==> src/rtl/tester_pkg.sv <==
// Shared constants and types for the SRAM tester statistics/display back-end.
// Segment glyphs are active low, bit0 = segment a ... bit6 = segment g.
package tester_pkg;

    localparam logic [6:0] SEG_BLANK = 7'h7F;
    localparam logic [6:0] SEG_0     = 7'h40;
    localparam logic [6:0] SEG_1     = 7'h79;
    localparam logic [6:0] SEG_2     = 7'h24;
    localparam logic [6:0] SEG_3     = 7'h30;
    localparam logic [6:0] SEG_4     = 7'h19;
    localparam logic [6:0] SEG_5     = 7'h12;
    localparam logic [6:0] SEG_6     = 7'h02;
    localparam logic [6:0] SEG_7     = 7'h78;
    localparam logic [6:0] SEG_8     = 7'h00;
    localparam logic [6:0] SEG_9     = 7'h10;

    typedef logic [3:0] bcd_digit_t;

    typedef enum logic [1:0] {
        DIG_UNITS     = 2'd0,
        DIG_TENS      = 2'd1,
        DIG_HUNDREDS  = 2'd2,
        DIG_THOUSANDS = 2'd3
    } dig_idx_e;

endpackage

==> src/rtl/bcd_to_7seg.sv <==
// Combinational BCD to active-low 7-segment decoder with a blank override.
// Non-decimal codes never occur in a BCD counter; they decode to blank.
module bcd_to_7seg
    import tester_pkg::*;
(
    input  bcd_digit_t  bcd_i,
    input  logic        blank_i,
    output logic [6:0]  seg_n_o
);

    always_comb begin
        seg_n_o = SEG_BLANK;
        if (!blank_i) begin
            case (bcd_i)
                4'd0:    seg_n_o = SEG_0;
                4'd1:    seg_n_o = SEG_1;
                4'd2:    seg_n_o = SEG_2;
                4'd3:    seg_n_o = SEG_3;
                4'd4:    seg_n_o = SEG_4;
                4'd5:    seg_n_o = SEG_5;
                4'd6:    seg_n_o = SEG_6;
                4'd7:    seg_n_o = SEG_7;
                4'd8:    seg_n_o = SEG_8;
                4'd9:    seg_n_o = SEG_9;
                default: seg_n_o = SEG_BLANK;
            endcase
        end
    end

endmodule

==> src/rtl/tester_stats.sv <==
// Pass/error statistics for the SRAM tester: 4-digit BCD pass counter on a
// multiplexed 7-segment display, saturating error counter on binary LEDs.
module tester_stats
    import tester_pkg::*;
#(
    parameter int SCAN_BITS  = 16,
    parameter int LEAD_BLANK = 1,
    parameter int ERR_W      = 10
) (
    input  logic             clk,
    input  logic             rst_n,
    input  logic             inc_pass_ctr,
    input  logic             inc_err_ctr,
    input  logic             clr,
    output logic [15:0]      pass_bcd,
    output logic             pass_wrap,
    output logic [ERR_W-1:0] err_leds,
    output logic             err_sat,
    output logic [6:0]       seg_n,
    output logic [3:0]       dig_n
);

    localparam logic [ERR_W-1:0] ERR_MAX = '1;

    logic                 pass_q;
    logic                 inc;
    bcd_digit_t [3:0]     bcd_q, bcd_d;
    logic                 carry;
    logic                 wrap_q, wrap_d;
    logic [ERR_W-1:0]     err_q, err_d;
    logic                 sat_q, sat_d;

    logic [SCAN_BITS-1:0] presc_q, presc_d;
    logic                 tc;
    dig_idx_e             idx_q, idx_d;
    logic                 armed_q, armed_d;
    logic [3:0]           lead_zero;
    bcd_digit_t           sel_digit;
    logic                 show;
    logic [6:0]           seg_dec;
    logic [6:0]           seg_n_q;
    logic [3:0]           dig_n_d, dig_n_q;

    assign inc = inc_pass_ctr & ~pass_q;

    // Ripple the carry from units upward; a carry out of thousands is the wrap.
    always_comb begin
        bcd_d = bcd_q;
        carry = inc;
        for (int i = 0; i < 4; i++) begin
            if (carry) begin
                if (bcd_q[i] == 4'd9) begin
                    bcd_d[i] = 4'd0;
                end else begin
                    bcd_d[i] = bcd_q[i] + 4'd1;
                    carry    = 1'b0;
                end
            end
        end
        wrap_d = carry;
        if (clr) begin
            bcd_d  = '0;
            wrap_d = 1'b0;
        end
    end

    always_comb begin
        err_d = err_q;
        if (clr) begin
            err_d = '0;
        end else if (inc_err_ctr && (err_q != ERR_MAX)) begin
            err_d = err_q + 1'b1;
        end
        sat_d = (err_d == ERR_MAX);
    end

    always_ff @(posedge clk or negedge rst_n) begin
        if (!rst_n) begin
            pass_q <= 1'b0;
            bcd_q  <= '0;
            wrap_q <= 1'b0;
            err_q  <= '0;
            sat_q  <= 1'b0;
        end else begin
            pass_q <= inc_pass_ctr;
            bcd_q  <= bcd_d;
            wrap_q <= wrap_d;
            err_q  <= err_d;
            sat_q  <= sat_d;
        end
    end

    // Scan FSM: state register.
    always_ff @(posedge clk or negedge rst_n) begin
        if (!rst_n) begin
            presc_q <= '0;
            idx_q   <= DIG_UNITS;
            armed_q <= 1'b0;
        end else begin
            presc_q <= presc_d;
            idx_q   <= idx_d;
            armed_q <= armed_d;
        end
    end

    // Scan FSM: next state. armed holds the display dark until the first full period.
    always_comb begin
        tc      = &presc_q;
        presc_d = presc_q + 1'b1;
        idx_d   = tc ? dig_idx_e'(idx_q + 2'd1) : idx_q;
        armed_d = armed_q | tc;
    end

    // Scan FSM: outputs. Terminal count forces an all-off gap against ghosting.
    always_comb begin
        lead_zero[3] = (bcd_q[3] == 4'd0);
        lead_zero[2] = lead_zero[3] & (bcd_q[2] == 4'd0);
        lead_zero[1] = lead_zero[2] & (bcd_q[1] == 4'd0);
        lead_zero[0] = lead_zero[1] & (bcd_q[0] == 4'd0);
        sel_digit    = bcd_q[idx_q];
        show         = armed_q & ~tc &
                       ~((LEAD_BLANK != 0) && (idx_q != DIG_UNITS) && lead_zero[idx_q]);
        dig_n_d      = show ? ~(4'b0001 << idx_q) : 4'hF;
    end

    bcd_to_7seg u_dec (
        .bcd_i   (sel_digit),
        .blank_i (~show),
        .seg_n_o (seg_dec)
    );

    always_ff @(posedge clk or negedge rst_n) begin
        if (!rst_n) begin
            seg_n_q <= SEG_BLANK;
            dig_n_q <= 4'hF;
        end else begin
            seg_n_q <= seg_dec;
            dig_n_q <= dig_n_d;
        end
    end

    assign pass_bcd  = bcd_q;
    assign pass_wrap = wrap_q;
    assign err_leds  = err_q;
    assign err_sat   = sat_q;
    assign seg_n     = seg_n_q;
    assign dig_n     = dig_n_q;

endmodule

==> config.mk <==
export PLATFORM = ihp-sg13g2
export DESIGN_NAME = tester_stats
export DESIGN_NICKNAME = d
export VERILOG_FILES = /design/src/rtl/tester_pkg.sv /design/src/rtl/bcd_to_7seg.sv /design/src/rtl/tester_stats.sv
export SDC_FILE = /design/constraint.sdc
export NUM_CORES = 1
export LEC_CHECK = 0
export CAP_MARGIN = 20
export CORE_ASPECT_RATIO = 2
export CORE_MARGIN = 20
export CORE_UTILIZATION = 55
export DETAILED_ROUTE_END_ITERATION = 12
export DONT_BUFFER_PORTS = 1
export PLACE_DENSITY = 0.76
export SETUP_SLACK_MARGIN = 0.15
export SLEW_MARGIN = 5
export SYNTH_ARGS = -nofsm -noshare
export SYNTH_HDL_FRONTEND = slang
export SYNTH_HIERARCHICAL = 1
export SYNTH_SLANG_ARGS = --single-unit
==> constraint.sdc <==
create_clock -name clk -period 2.1 [get_ports clk]
set_input_delay 0.42 -clock clk [delete_from_list [all_inputs] [get_ports clk]]
set_output_delay 0.42 -clock clk [all_outputs]
set_load 0.01 [all_outputs]
==> impl_metrics.tcl, run 1 <==
set metrics [dict create \
    yosys_warnings 4 \
    layout_common_cells "59 x dfrbpq_1, 38 x inv_1, 24 x nor2_1" \
    layout_commonest_cell "dfrbpq_1" \
    viasPerCell 6.40 \
    final_nets 335 \
    antenna_found_initial 0 \
    cts_root_buf "buf_4" \
    rows 36 \
    overflow 0 \
    place.detailed.hpwl_mm 5.94 \
    htree_levels 4 \
    power.internal_mw 2.11 \
    fin_skew_ns 0.00628 \
    seq_area_frac_synth_pct 53.3 \
    io_pins 44 \
    num_vias 2132 \
    cts_buffer_depth 2 \
    hold_buffers 0 \
    drt_iter0_drc 151 \
    synth.cell_area_sq_um 5420 \
    grt_pass1_vias 1971 \
    cpMaxStageDelayCell "and4_1" \
    wl_per_cell_um 24.8 \
    drt_wl_total_mm 8.24 \
    drv_fanout 1 \
    crit_chain "and4_1 > nand4_1 > nor3_1 > a21o_1 > or2_1 > inv_1 > o21ai_1 > inv_1" \
    power_frac_comb_pct 0.9 \
    leakagePower_nw 256 \
    violations "fanout limit" \
    final_max_slew_viol_count 0 \
    cp_max_fo 6 \
    period_needed_ns 1.41 \
    postCtsSetupRepairBufs 0 \
    grtUsageTotal_pct 6.22 \
    ys.flop_type "dfrbpq_1" \
    criticalPathCategory "register to register" \
    worstSetupStartpointType "register" \
    power.switching_mw 0.334 \
    status "finished with violations" \
    final_util_pct 61.3 \
    seqPwrFrac_pct 62.4 \
    clkSlewWorstSetupHoldPaths_ns 0.03 \
    die_w_um 110 \
    p_per_area_nw_per_um2 421 \
    cap_violations 0 \
    gp_congestion 0.507 \
    critical_path_buf_inv_count 2 \
    setup_viol 0 \
    worst_pin_slew_ns 0.319 \
    post-route-period-util_pct 67.2 \
    grt_max_degree 60 \
    numCtsBuffers 17 \
    rsz0062_at_grt "no" \
    required_ns 2.32 \
    post_cts_resized 0 \
    diodes 0 \
    critPathMaxStageDelay_ns 0.25 \
    synth_cell_types 32 \
    reg2reg_slack_ns 0.69 \
    dr.pass1.iters 4 \
    hold_viol_final 0 \
    dpl-instance-area_sq_um 5380 \
    slew_headroom_pct 87.3 \
    syn_inst 308 \
    drtAntennaViolNets 0 \
    clock.fmax_ghz 0.709 \
    clock-sinks 59 \
    crit_family "simple AND/OR/NAND/NOR gates" \
    die_area_sq_um 19900 \
    fp.dieH_um 180 \
    portBuffers 0 \
    coreArea_sq_um 9470 \
    ys_ff_latch 59 \
    hp-class "input pin to register" \
    nWellTaps 0 \
    drive_above_1_share_pct 6.91 \
    stdcell_area_sq_um 5800 \
    crit_arrival_ns 1.63 \
    drc 0 \
    syn_to_final_growth_pct 6.99 \
    peakVddDrop_v 0.00545 \
    grt_pass1_wl_mm 13.4 \
    start_util_pct 57.3 \
    clk_latency_ns 0.33 \
    crit_top_cell "inv_1" \
    synth_area_per_cell_sq_um 17.6 \
    cts_tree "built" \
    end_kind "register" \
    p_clk_share_pct 36.7 \
    switching_share_pct 13.7 \
    tns_ns 0 \
    synth_nets 313 \
]
[kinds of logic after synthesis]
family	Yosys count	synth area share, %
xor+xnor	27	7.23
mux	7	3.81
compound gates	42	7.26
buf+inv	43	5.79
simple gates	130	22.6
flops	59	53.3
[area by class of cell]
| cell class | count | area (sq um) |
|---|---|---|
| fillers | 492 | 3670 |
| flip-flops and latches | 59 | 2890 |
| multi-input cells | 206 | 2220 |
| clock buffers | 17 | 392 |
| inverters | 33 | 180 |
| repair buffers | 13 | 94.3 |
| clock inverters | 5 | 27.2 |
[synthesized netlist by cell type (3+ instances only)]
cell	count	area, sq um
and2_1	6	54.4
nor2b_1	14	127
mux4_1	4	152
nand3b_1	3	38.1
a21oi_1	23	209
xnor2_1	20	290
xor2_1	7	102
inv_1	33	180
mux2_1	3	54.4
nand2b_1	8	72.6
nor3_1	11	99.8
and4_1	6	87.1
buf_1	7	50.8
nor4_1	6	65.3
o21ai_1	15	136
dfrbpq_1	59	2890
nand4_1	8	87.1
or3_1	6	76.2
nor2_1	24	174
nand3_1	12	109
nand2_1	17	123
[path summary, 6_finish.rpt]
| kind | startpoint | to | cells after the start |
|---|---|---|---|
| setup / recovery | presc_q[0] | seg_n[1] | 8 |
| hold / removal | inc_pass_ctr | pass_q | 0 |
| setup reg to reg | presc_q[0] | seg_n[1] | 8 |
| hold reg to reg | presc_q[10] | presc_q[10] | 1 |
| max in group asynchronous | rst_n | dig_n[2] | 0 |
| min in group asynchronous | rst_n | err_leds[9] | 0 |
[power by group through the flow]
stage	combinational (mW)	sequential, mW	clock, mW
3_5_place_dp	0.0228	1.54	0
3_3_place_gp	0.0223	1.54	0
4_1_cts	0.0229	1.52	0.909
5_1_grt	0.0260	1.52	0.970
2_1_floorplan	0.0283	1.54	0
6_report	0.0231	1.53	0.896
[per-stage QoR]
step                setup slack [ns]  total power [mW]  hold WS (ns)  cells
finish                         0.689              2.44         0.115    333
global route                   0.550              2.52        0.0747    333
CTS                            0.680              2.46         0.104    333
detailed placement             0.608              1.56         0.273    311
global placement               0.674              1.56         0.270    311
floorplan                      0.751              1.57         0.256    308
[state kept, by name (all words and copies together) (netlist names)]
signal,cells
armed_q,1
dig_n,4
err_leds,10
err_sat,1
idx_q,2
pass_bcd,16
pass_q,1
pass_wrap,1
presc_q,16
seg_n,7
[layer usage]
metal	GRT usage [%]	vias up	wire length [um]
Metal1	-	1141	-
Metal2	17.7	947	4890
Metal3	8.38	44	3130
Metal4	0	0	213
Metal5	0	-	0
No activity file was read; power rests on OpenSTA's default activity.
==> run 2, diff against run 1 <==
--- a/config.mk
+++ b/config.mk
@@ -5,13 +5,14 @@
 export SDC_FILE = /design/constraint.sdc
 export NUM_CORES = 1
 export LEC_CHECK = 0
+export ABC_AREA = 1
 export CAP_MARGIN = 20
 export CORE_ASPECT_RATIO = 2
 export CORE_MARGIN = 20
 export CORE_UTILIZATION = 55
 export DETAILED_ROUTE_END_ITERATION = 12
 export DONT_BUFFER_PORTS = 1
-export PLACE_DENSITY = 0.76
+export PLACE_DENSITY = 0.79
 export SETUP_SLACK_MARGIN = 0.15
 export SLEW_MARGIN = 5
 export SYNTH_ARGS = -nofsm -noshare
==> constraint.sdc (replaced) <==
create_clock -name clk -period 1.2 [get_ports clk]
set_input_delay 0.24 -clock clk [delete_from_list [all_inputs] [get_ports clk]]
set_output_delay 0.24 -clock clk [all_outputs]
set_load 0.01 [all_outputs]
==> impl_metrics.tcl, run 2 <==
set metrics [dict create \
    critPathMaxStageDelay_ns 0.19 \
    cts_root_buf "buf_4" \
    drt_iter0_drc 140 \
    crit_chain "nand2_2 > nor3_2 > nand4_1 > buf_1 > buf_1 > buf_1 > buf_1 > buf_1 > buf_1 > buf_1 > buf_1 > buf_2 > o21ai_1 > nor2b_1" \
    synth_cell_types 26 \
    drv_fanout 1 \
    gp_congestion 0.530 \
    top_layer "Metal4" \
    coreArea_sq_um 8950 \
    synth.cell_area_sq_um 5130 \
    clock-sinks 59 \
    final_max_slew_viol_count 0 \
    grt_pass1_vias 2443 \
    yosys_warnings 4 \
    final_util_pct 76.3 \
    tns_ns -4.37 \
    drc 0 \
    final_nets 465 \
    place.detailed.hpwl_mm 7.03 \
    hold_viol_final 0 \
    synth_area_per_cell_sq_um 15.6 \
    p_per_area_nw_per_um2 676 \
    worst_pin_slew_ns 0.265 \
    dr_wl_metal4_um 959 \
    peakVddDrop_v 0.00898 \
    synth_nets 333 \
    pre_cts_ws_ns -0.154 \
    dr_wl_metal3_mm 3.69 \
    fp.dieH_um 177 \
    antenna_found_initial 0 \
    numCtsBuffers 17 \
    ys_ff_latch 59 \
    drt-metal2-wl_mm 6.27 \
    cp_max_fo 2 \
    start_util_pct 57.3 \
    overflow 0 \
    worstSetupStartpointType "register" \
    crit_arrival_ns 1.73 \
    drtAntennaViolNets 0 \
    layout_commonest_cell "buf_1" \
    grt_max_degree 60 \
    period_needed_ns 1.53 \
    num_vias 2669 \
    leakagePower_nw 179 \
    syn_to_final_growth_pct 33.2 \
    htree_levels 4 \
    dr.pass1.iters 4 \
    fin_skew_ns 0.00567 \
    drt_wl_total_mm 10.9 \
    viasPerCell 5.67 \
    synth_area_leaders "dfrbpq_1 56%, nand2_1 6.5%, inv_1 6.1%" \
    slew_headroom_pct 89.4 \
    fill_cells 378 \
    cts_buffer_depth 2 \
    critical_path_buf_inv_count 9 \
    cap_violations 0 \
    violations "fanout limit, setup timing" \
    syn_inst 328 \
    layout_common_cells "100 x buf_1, 53 x inv_1, 45 x dfrbpq_1" \
    portBuffers 0 \
    clock.fmax_ghz 0.654 \
    ys.flop_type "dfrbpq_1" \
    clk_latency_ns 0.33 \
    die_w_um 108 \
    diodes 0 \
    seq_area_frac_synth_pct 56.4 \
    ff2ff_path_depth 14 \
    end_kind "register" \
    rows 35 \
    synth.most_common_cell "dfrbpq_1" \
    cts_tree "built" \
    wl_per_cell_um 23.2 \
    post-route-period-util_pct 127 \
    grt_pass1_wl_mm 16.4 \
    synthTopCellsByCount "59 x dfrbpq_1, 57 x inv_1, 46 x nand2_1" \
    synth_top_area_share_pct 56.4 \
    cpMaxStageDelayCell "dfrbpq_2" \
    clkSlewWorstSetupHoldPaths_ns 0.03 \
    setup_viol 26 \
    nWellTaps 0 \
    rsz0062_at_grt "yes" \
    io_pins 44 \
    criticalPathCategory "register to register" \
    hp-class "input pin to asynchronous set/reset pin" \
    required_ns 1.41 \
    fin_ws_ns -0.328 \
    path_depth 14 \
    synth_top_cell_by_area "dfrbpq_1" \
    crit_top_cell "buf_1" \
    status "finished with violations" \
    grtUsageTotal_pct 8.01 \
    die_area_sq_um 19100 \
    crit_family "buffers and inverters" \
    drive_above_1_share_pct 24.2 \
]
## run 2: cell count changes in the layout (fill, tap and decap cells not counted), moves of 12 or more
cell	previous run	this run
inv_1	38	53
xnor2_1	20	7
dfrbpq_1	59	45
buf_1	13	100
dfrbpq_2	0	14
buf_2	0	12
nand2_2	0	15
nand3_1	12	24
nand2_1	17	38
## run 2: layout make-up
| type | count | area [sq um] | area share [%] |
|---|---|---|---|
| sequential | 59 | 2920 | 42.7 |
| multi-input combinational | 206 | 2060 | 30.2 |
| timing repair buffer | 115 | 1000 | 14.6 |
| clock buffer | 25 | 450 | 6.59 |
| inverter | 61 | 377 | 5.53 |
| clock inverter | 5 | 27.2 | 0.399 |
## run 2: what timing repair did
action / in CTS / in global routing
pin swaps: 12 / 13
endpoints found under the hold margin: 10 / 6
hold buffers: 2 / 3
endpoints found under the setup margin: 32 / 45
gates resized for setup: 24 / 38
setup buffers: 30 / 13
## run 2: cells by family (layout without fill, tap and decap cells)
| logic type | count (synthesis) | in the layout | share of synthesized area (%) |
|---|---|---|---|
| and+or+nand+nor | 156 | 156 | 26.0 |
| buffers and inverters | 63 | 206 | 7.11 |
| DFF | 59 | 59 | 56.4 |
| AOI/OAI and AO/OA | 39 | 39 | 7.43 |
| xor gates and xnor gates | 11 | 11 | 3.11 |
## run 2: final timing paths
| path | start | to | slack, ns |
|---|---|---|---|
| max in group asynchronous | rst_n | err_leds[4] | 0.68 |
| min reg2reg | presc_q[11] | presc_q[11] | 0.28 |
| min | rst_n | pass_bcd[15] | 0.01 |
| max | presc_q[0] | presc_q[8] | -0.33 |
| min in group clk | clr | pass_bcd[3] | 0.08 |
| max reg2reg | presc_q[0] | presc_q[8] | -0.33 |
## run 2: power breakdown
group | switching (mW) | internal, mW | total [mW]
Clock | 0.590 | 1.09 | 1.68
Combinational | 0.124 | 0.0848 | 0.209
Sequential | 0.0259 | 2.70 | 2.73
## run 2: metrics by stage
| step | hold WS (ns) | total power, mW | cell area (sq um) | std cells |
|---|---|---|---|---|
| 2_1_floorplan | 0.244 | 2.84 | 5220 | 328 |
| 3_3_place_gp | 0.270 | 2.90 | 5680 | 392 |
| 3_5_place_dp | 0.273 | 2.90 | 5680 | 392 |
| 4_1_cts | 0.00863 | 4.59 | 6480 | 454 |
| 5_1_grt | 0.0212 | 4.77 | 6830 | 471 |
| 6_report | 0.0136 | 4.62 | 6830 | 471 |
## run 2: routing by layer
metal	track usage [%]	vias up
Metal5	0	-
Metal4	0.231	0
Metal3	9.02	122
Metal2	25.3	1172
Metal1	-	1375
==> run 3, diff against run 2 <==
--- a/config.mk
+++ b/config.mk
@@ -5,14 +5,13 @@
 export SDC_FILE = /design/constraint.sdc
 export NUM_CORES = 1
 export LEC_CHECK = 0
-export ABC_AREA = 1
 export CAP_MARGIN = 20
 export CORE_ASPECT_RATIO = 2
 export CORE_MARGIN = 20
 export CORE_UTILIZATION = 55
 export DETAILED_ROUTE_END_ITERATION = 12
 export DONT_BUFFER_PORTS = 1
-export PLACE_DENSITY = 0.79
+export PLACE_DENSITY = 0.78
 export SETUP_SLACK_MARGIN = 0.15
 export SLEW_MARGIN = 5
 export SYNTH_ARGS = -nofsm -noshare
==> constraint.sdc (replaced) <==
create_clock -name clk -period 1.34 [get_ports clk]
set_input_delay 0.268 -clock clk [delete_from_list [all_inputs] [get_ports clk]]
set_output_delay 0.268 -clock clk [all_outputs]
set_load 0.01 [all_outputs]
==> impl_metrics.tcl, run 3 (synthesized netlist as in run 1, its figures left out) <==
set metrics [dict create \
    final_max_slew_viol_count 0 \
    drc 0 \
    drt-metal2-wl_mm 5.33 \
    crit_arrival_ns 1.35 \
    numCtsBuffers 17 \
    fin_ws_ns 0.204 \
    fill_cells 479 \
    hp-class "input pin to register" \
    place.detailed.hpwl_mm 6.33 \
    fin_skew_ns 0.00472 \
    grtUsageTotal_pct 6.53 \
    cap_violations 0 \
    dr_wl_metal4_um 280 \
    htree_levels 4 \
    hold_viol_final 21 \
    whs_ns -0.0132 \
    criticalPathCategory "register to register" \
    slew_headroom_pct 91.6 \
    setup_viol 0 \
    wl_per_cell_um 24.1 \
    crit_family "simple AND/OR/NAND/NOR gates" \
    grt_max_degree 60 \
    drive_above_1_share_pct 12.7 \
    end_kind "register" \
    tns_ns 0 \
    layout_common_cells "51 x dfrbpq_1, 40 x buf_1, 37 x inv_1" \
    hold_buffers 3 \
    rows 36 \
    clock.fmax_ghz 0.881 \
    diodes 0 \
    layout_commonest_cell "dfrbpq_1" \
    die_area_sq_um 19900 \
    worst_pin_slew_ns 0.210 \
    status "finished with violations" \
    cts_root_buf "buf_4" \
    grt_pass1_wl_mm 14.1 \
    clkSlewWorstSetupHoldPaths_ns 0.03 \
    worstSetupStartpointType "register" \
    fp.dieH_um 180 \
    clk_latency_ns 0.33 \
    pre_cts_ws_ns 0.0401 \
    drv_fanout 1 \
    num_vias 2332 \
    stdcell_count 371 \
    viasPerCell 6.29 \
    cpMaxStageDelayCell "or3_1" \
    drt_wl_total_mm 8.95 \
    post-route-period-util_pct 84.7 \
    p_total_mw 3.84 \
    syn_to_final_growth_pct 13.9 \
    required_ns 1.56 \
    leakagePower_nw 238 \
    violations "hold timing, fanout limit" \
    nWellTaps 0 \
    clock-sinks 59 \
    drtAntennaViolNets 0 \
    cts_tree "built" \
    cts_buffer_depth 2 \
    coreArea_sq_um 9470 \
    start_util_pct 57.3 \
    dr.pass1.iters 4 \
    grt_pass1_vias 2181 \
    io_pins 44 \
    crit_chain "nand4_1 > or3_1 > nor3_2 > a21o_1 > or2_2 > inv_2 > o21ai_1 > inv_1" \
    dr_wl_metal3_mm 3.35 \
    seq_area_sq_um 2900 \
    cp_max_fo 4 \
    gp_congestion 0.507 \
    final_nets 373 \
    overflow 0 \
    period_needed_ns 1.14 \
    multi_input_area_sq_um 2250 \
    p_per_area_nw_per_um2 622 \
    portBuffers 0 \
    die_w_um 110 \
    place_inst 327 \
    rsz0062_at_grt "no" \
    critPathMaxStageDelay_ns 0.21 \
    drt_iter0_drc 118 \
    critical_path_buf_inv_count 2 \
    antenna_found_initial 0 \
    peakVddDrop_v 0.00765 \
]
[run 3: changes by cell type in the layout (fill, tap and decap cells not counted), sizes merged, moves of 6 or more]
cell and change:
buf -70, nand2 -36, inv -28, xnor2 +13, nand3 -12, nor2 -7
and2 +6, and4 +6, or3 +6
[run 3: per-layer routing]
layer	global-route usage [%]	part of all wire (%)
Metal2	18.7	60
Metal3	8.65	37
Metal4	0	3.1
Metal5	0	0
[run 3: repair_timing]
action                                  in CTS  in global routing
pin swaps                                    2                 10
hold endpoints to repair                    24                 23
endpoints found under the setup margin      10                 18
gates resized for setup                      3                 16
gates cloned                                 0                  0
setup buffers                                4                 15
[run 3: final cells by class]
type,count,share of cell area (%)
clock buffers,17,6.34
clock inverters,5,0.441
inverters,33,2.94
multi-input cells,206,36.4
flip-flops and latches,59,47.0
repair buffers,51,6.84
[run 3: path summary, 6_finish.rpt]
check / cells past startpoint / start / end / slack, ns
max: 8 / presc_q[10] / seg_n[1] / 0.20
min: 1 / clr / pass_bcd[13] / -0.01
max reg2reg: 8 / presc_q[10] / seg_n[1] / 0.20
min reg2reg: 1 / presc_q[13] / presc_q[13] / 0.27
max in group asynchronous: 0 / rst_n / dig_n[1] / 1.27
min in group asynchronous: 0 / rst_n / err_leds[6] / 0.04
[run 3: through the flow]
stage	area (sq um)	hold WS, ns	utilization [%]
floorplan	5430	0.256	-
global placement	5500	0.270	58.1
detailed placement	5500	0.271	58.1
CTS	6010	-0.0133	63.5
global route	6180	-0.0334	65.2
finish	6180	-0.0132	65.2
[run 3: worst register-to-register path: stages, from the launching register on]
cell and delay [ns]:
dfrbpq_2 0.19, nand4_1 0.15, or3_1 0.21, nor3_2 0.12, a21o_1 0.11, or2_2 0.12
inv_2 0.04, o21ai_1 0.04, inv_1 0.04
[run 3: power breakdown]
part	internal (mW)	total, mW	switching [mW]
Clock	0.909	1.40	0.492
Sequential	2.38	2.39	0.00565
Combinational	0.0265	0.0514	0.0249
